**config.mk**
```make
export PLATFORM = asap7
export DESIGN_NAME = csr_ext_acc_initiator
export DESIGN_NICKNAME = d
export VERILOG_FILES = /design/src/rtl/csr_ext_acc_initiator.sv
export SDC_FILE = /design/constraint.sdc
export NUM_CORES = 1
export LEC_CHECK = 0
export BUFFER_PORTS_ARGS = -buffer_cell BUFx2_ASAP7_75t_R
export CELL_PAD_IN_SITES_DETAIL_PLACEMENT = 1
export CELL_PAD_IN_SITES_GLOBAL_PLACEMENT = 2
export CORE_ASPECT_RATIO = 1.25
export CORE_MARGIN = 1
export CORE_UTILIZATION = 29
export CORNER = TC
export DETAILED_ROUTE_END_ITERATION = 16
export PLACE_DENSITY_LB_ADDON = 0.1
export SLEW_MARGIN = 20
export SYNTH_ARGS = -nofsm -noshare
export SYNTH_HDL_FRONTEND = slang
export SYNTH_SLANG_ARGS = --single-unit
```
**constraint.sdc**
```tcl
# times in ps, capacitances in fF
create_clock -name i_clk -period 335 [get_ports i_clk]
set_input_delay 83.75 -clock i_clk [delete_from_list [all_inputs] [get_ports i_clk]]
set_output_delay 83.75 -clock i_clk [all_outputs]
set_load 1 [all_outputs]
```
**src/rtl/csr_ext_acc_initiator.sv**
```systemverilog
`default_nettype none
// ============================================================================
// Module  : csr_ext_acc_initiator
// Brief   : valid/ready command stream to single-pulse CSR external access,
//           with bounded ack timeout and valid/ready response.
// Revision: 1.0
// ============================================================================
module csr_ext_acc_initiator #(
  parameter int WORD_BIT_WIDTH      = 32,
  parameter int BYTE_ADDR_BIT_WIDTH = 8,
  parameter int TIMEOUT_CYCLES      = 16
) (
  input  logic                           i_clk,
  input  logic                           i_async_rst,
  input  logic                           i_cmd_valid,
  output logic                           o_cmd_ready,
  input  logic                           i_cmd_is_wr,
  input  logic [BYTE_ADDR_BIT_WIDTH-1:0] i_cmd_byte_addr,
  input  logic [WORD_BIT_WIDTH-1:0]      i_cmd_wr_data,
  input  logic [WORD_BIT_WIDTH-1:0]      i_cmd_wr_bit_en,
  output logic                           o_acc_req,
  output logic                           o_acc_req_is_wr,
  output logic [BYTE_ADDR_BIT_WIDTH-1:0] o_byte_addr,
  output logic [WORD_BIT_WIDTH-1:0]      o_wr_data,
  output logic [WORD_BIT_WIDTH-1:0]      o_wr_bit_en,
  input  logic                           i_rd_ack,
  input  logic [WORD_BIT_WIDTH-1:0]      i_rd_data,
  input  logic                           i_wr_ack,
  output logic                           o_rsp_valid,
  input  logic                           i_rsp_ready,
  output logic                           o_rsp_is_wr,
  output logic [WORD_BIT_WIDTH-1:0]      o_rsp_rd_data,
  output logic                           o_rsp_err,
  output logic                           o_proto_err
);

  // A disabled timeout still keeps a 1-bit saturating counter.
  localparam int CNT_W = (TIMEOUT_CYCLES > 0) ? $clog2(TIMEOUT_CYCLES + 1) : 1;

  typedef enum logic [1:0] {
    S_IDLE = 2'd0,
    S_REQ  = 2'd1,
    S_WAIT = 2'd2,
    S_RSP  = 2'd3
  } state_t;

  state_t                         state_q;
  logic                           rst_meta_q;
  logic                           rst_q;
  logic [CNT_W-1:0]               cnt_q;
  logic [CNT_W-1:0]               cnt_d;
  logic                           cmd_ready_q;
  logic                           acc_req_q;
  logic                           req_is_wr_q;
  logic [BYTE_ADDR_BIT_WIDTH-1:0] byte_addr_q;
  logic [WORD_BIT_WIDTH-1:0]      wr_data_q;
  logic [WORD_BIT_WIDTH-1:0]      wr_bit_en_q;
  logic                           rsp_valid_q;
  logic                           rsp_is_wr_q;
  logic [WORD_BIT_WIDTH-1:0]      rsp_rd_data_q;
  logic                           rsp_err_q;
  logic                           proto_err_q;

  logic w_any_ack;
  logic w_match_ack;
  logic w_wrong_ack;
  logic w_proto_hit;
  logic w_timeout;

  // Reset asserts asynchronously and is released on a clock edge.
  always_ff @(posedge i_clk or posedge i_async_rst) begin
    if (i_async_rst) begin
      rst_meta_q <= 1'b1;
      rst_q      <= 1'b1;
    end else begin
      rst_meta_q <= 1'b0;
      rst_q      <= rst_meta_q;
    end
  end

  assign w_any_ack   = i_rd_ack | i_wr_ack;
  assign w_match_ack = req_is_wr_q ? i_wr_ack : i_rd_ack;
  assign w_wrong_ack = req_is_wr_q ? i_rd_ack : i_wr_ack;
  assign w_proto_hit = (i_rd_ack & i_wr_ack)
                     | (w_any_ack & (state_q != S_WAIT))
                     | (w_wrong_ack & (state_q == S_WAIT));

  assign cnt_d = (cnt_q == {CNT_W{1'b1}}) ? cnt_q : cnt_q + 1'b1;

  generate
    if (TIMEOUT_CYCLES > 0) begin : g_tmo
      localparam logic [CNT_W-1:0] c_last = CNT_W'(TIMEOUT_CYCLES - 1);
      assign w_timeout = (cnt_q == c_last);
    end else begin : g_no_tmo
      assign w_timeout = 1'b0;
    end
  endgenerate

  always_ff @(posedge i_clk or posedge rst_q) begin
    if (rst_q) begin
      state_q       <= S_IDLE;
      cnt_q         <= '0;
      cmd_ready_q   <= 1'b0;
      acc_req_q     <= 1'b0;
      req_is_wr_q   <= 1'b0;
      byte_addr_q   <= '0;
      wr_data_q     <= '0;
      wr_bit_en_q   <= '0;
      rsp_valid_q   <= 1'b0;
      rsp_is_wr_q   <= 1'b0;
      rsp_rd_data_q <= '0;
      rsp_err_q     <= 1'b0;
      proto_err_q   <= 1'b0;
    end else begin
      if (w_proto_hit) begin
        proto_err_q <= 1'b1;
      end
      case (state_q)
        S_IDLE: begin
          cmd_ready_q <= 1'b1;
          if (i_cmd_valid && cmd_ready_q) begin
            cmd_ready_q <= 1'b0;
            acc_req_q   <= 1'b1;
            req_is_wr_q <= i_cmd_is_wr;
            byte_addr_q <= i_cmd_byte_addr;
            wr_data_q   <= i_cmd_wr_data;
            wr_bit_en_q <= i_cmd_wr_bit_en;
            state_q     <= S_REQ;
          end
        end
        S_REQ: begin
          acc_req_q <= 1'b0;
          cnt_q     <= '0;
          state_q   <= S_WAIT;
        end
        S_WAIT: begin
          // A matching ack in the final allowed cycle beats the timeout.
          if (w_match_ack) begin
            rsp_valid_q   <= 1'b1;
            rsp_is_wr_q   <= req_is_wr_q;
            rsp_rd_data_q <= req_is_wr_q ? '0 : i_rd_data;
            rsp_err_q     <= 1'b0;
            state_q       <= S_RSP;
          end else if (w_timeout) begin
            rsp_valid_q   <= 1'b1;
            rsp_is_wr_q   <= req_is_wr_q;
            rsp_rd_data_q <= '0;
            rsp_err_q     <= 1'b1;
            state_q       <= S_RSP;
          end else begin
            cnt_q <= cnt_d;
          end
        end
        S_RSP: begin
          if (i_rsp_ready) begin
            rsp_valid_q <= 1'b0;
            cmd_ready_q <= 1'b1;
            state_q     <= S_IDLE;
          end
        end
        default: state_q <= S_IDLE;
      endcase
    end
  end

  assign o_cmd_ready     = cmd_ready_q;
  assign o_acc_req       = acc_req_q;
  assign o_acc_req_is_wr = req_is_wr_q;
  assign o_byte_addr     = byte_addr_q;
  assign o_wr_data       = wr_data_q;
  assign o_wr_bit_en     = wr_bit_en_q;
  assign o_rsp_valid     = rsp_valid_q;
  assign o_rsp_is_wr     = rsp_is_wr_q;
  assign o_rsp_rd_data   = rsp_rd_data_q;
  assign o_rsp_err       = rsp_err_q;
  assign o_proto_err     = proto_err_q;

endmodule
`default_nettype wire

```
==> impl_metrics.ini <==
[worst_setup_path]
crit_buf_inv = 2
crit_path_end_kind = output port
critPathTopFamily = flip-flops
rr_startpoint = cnt_q[3]$_DFFE_PP0P_
path_max_fanout = 9
r2r_cells = 5
critPathKind = reg -> out
worst_setup_path_start_kind = flop
max_stage_delay_ps = 92
rrSetupSlack_ps = 28
crit_arrival_ps = 235
required_ps = 251
cp_slowest_cell = DFFASRHQNx1
rr_endpoint = o_rsp_rd_data[18]$_DFFE_PP0P_
crit_path_cell_trace = INVx2 > BUFx2

[clock_tree]
cts_tree = done
postCtsSetupBuffers = 0
h-tree-depth = 4
cts_buffer_depth = 2
clk_latency_ps = 84
cts.sinks = 120
cts-root-buf = BUFx4
clk_pin_slew_ps = 14
cts_made_buffers = 17

[floorplan]
fp.dieW_um = 17.1
ios = 222
core_area_sq_um = 280
die_h_um = 20.8
num_rows = 69
initial_utilization_pct = 29.4
die_area_sq_um = 356

[timing]
setup_violations = 0
setup_slack_ps = 15.9
whs_ps = 17.5
finalClockSkew_ps = 5.42
fin_crit_sh_pct = 95.3
fin_crit_ps = 319
worstMarginPinSlew_ps = 170
maxSlewViolCount = 0
hold_viol_final = 0
relSlewSlack_pct = 46.8
fmax_mhz = 3130
rsz0062_at_grt = no
tns_ps = 0

[grt]
grt_pass1_vias = 6455
grt_max_degree = 74
grt_overflow = 0
grt_first_pass_wirelength_um = 3350
track_usage_pct = 7.48

[finish]
layout.cells.non_filler = 1055
layout.cells.most_common = BUFx2
syn_to_final_growth_pct = 35.4
fin_util_pct = 39.9
mostFrequentLayoutCells = BUFx2 (222), DFFASRHQNx1 (120), TIEHIx1 (120), INVx1 (119), OA21x2 (74)
n_antenna_cell = 0
layout-drive-gt1-share_pct = 53.2
finish.net_count = 1017
final_area_sq_um = 111

[placement]
dpl.hpwl_um = 1590
placed_area_sq_um = 106
port_buffers = 221
place_ws_ps = 34.6
finalWeightedCongestion = 0.553
dp.cells = 1024

[pwr]
ir_worst_vdd_mv = 3.76
power.density_mw_per_mm2 = 20600
power_mw = 2.30
p_leak_nw = 84.9

[routing]
route.detailed.drc = 0
dr.first_iter.drc_count = 105
post_drt_wl_per_cell_um = 2.06
wl_m3_um = 1030
drt_pass1_iterations = 3
wirelength_m2_um = 810
route.m4.wl_um = 199
ant_nets = 0
route.vias.total = 6290
viasPerCell = 5.96
drt_wl_total_um = 2180

[synth]
synth.cell_area_sq_um = 82.3
ys_seq_area_share_pct = 55.3
synth_cells = 568
ys_ff_latch = 120
yosysWarningCount = 1
synth_area_per_cell_sq_um = 0.145
ys_types = 25

[min_path]
hold_path.class = in -> async

[status]
status = finished, final reports clean

[run]
cap_violations = 0
cell usage after synthesis:
cell type      n  area share [%]
OA21x2        74             9.2
TIELOx1        1           0.053
OR5x1          1            0.14
OR4x2          1            0.14
NAND2x1        2            0.21
INVx2          1           0.071
AND2x2         4            0.43
AOI211x1       1            0.21
AOI21x1        3            0.43
AO21x1         8            0.85
BUFx2         32             2.8
NOR2x1         6            0.64
INVx1        119             6.3
OAI21x1        2            0.28
OR4x1          3            0.37
OA22x2         2            0.35
OR3x1          7            0.74
TIEHIx1        1           0.053
AO21x2        30             3.7
BUFx6f         7             1.2
OA211x2       34             4.8
AND3x1        34             3.6
OR2x2         73             7.8
DFFASRHQNx1  120              55
AO32x1         2            0.28
layout make-up:
cell class                 count  area (sq um)
multi-input combinational    287          28.1
fill                        1811           168
inverter                     120          5.26
tap                          138          4.02
timing repair buffer         239          17.9
tie                          121          5.29
clock buffer                  26          5.09
clock inverter                 4         0.306
sequential                   120          45.5
timing repair:
action                    CTS  global route
hold endpoints to repair    2             0
hold buffers                1             0
gates resized for setup     0             0
worst max-delay path by stage:
stage / start / endpoint / slack, ps / cells after the start
CTS: o_acc_req_is_wr$_DFFE_PP0P_ / o_acc_req_is_wr / 9 / 2
global route: o_acc_req_is_wr$_DFFE_PP0P_ / o_acc_req_is_wr / 3 / 2
floorplan: rst_q$_DFF_PP1_ / cnt_q[0]$_DFFE_PP0P_ / -36 / 0
global placement: cnt_q[3]$_DFFE_PP0P_ / o_rsp_rd_data[25]$_DFFE_PP0P_ / 38 / 5
finish: o_acc_req_is_wr$_DFFE_PP0P_ / o_acc_req_is_wr / 16 / 2
detailed placement: cnt_q[3]$_DFFE_PP0P_ / o_rsp_rd_data[24]$_DFFE_PP0P_ / 35 / 5
state kept, by name, indices dropped and copies added, names as in the netlist, 2 cells and up:
signal         flops
state_q            2
cnt_q              5
o_wr_bit_en       32
o_wr_data         32
o_byte_addr        8
o_rsp_rd_data     32
kinds of logic after synthesis:
kind of cell    count (synthesis)  synth area share, %
compound gates                156                 20.1
buf+inv                       159                 10.5
flops                         120                 55.3
other cells                     2                0.106
simple gates                  131                 14.0
worst reg2reg max path, stage delays in order, from the launching register on:
cell and delay [ps]:
DFFASRHQNx1 74, OR4x1 46, OR4x2 74, OAI21x1 21
BUFx3 42, AO21x2 31
power breakdown:
group | internal, mW | switching, mW | leakage (nW)
clock | 0.314 | 0.168 | 7.85
sequential | 0.723 | 0.0726 | 21.1
combinational | 0.543 | 0.477 | 55.9
layer usage:
metal | vias to the layer above | GRT usage, % | share of wire (%)
M5 | 0 | 3.29 | 6.3
M6 | 0 | 0 | 0
M7 | - | 0 | 0
M2 | 3455 | 15.6 | 37
M3 | 347 | 14.9 | 47
M1 | 2356 | - | -
M4 | 132 | 2.88 | 9.1
Power figures use the tool's default switching activity.
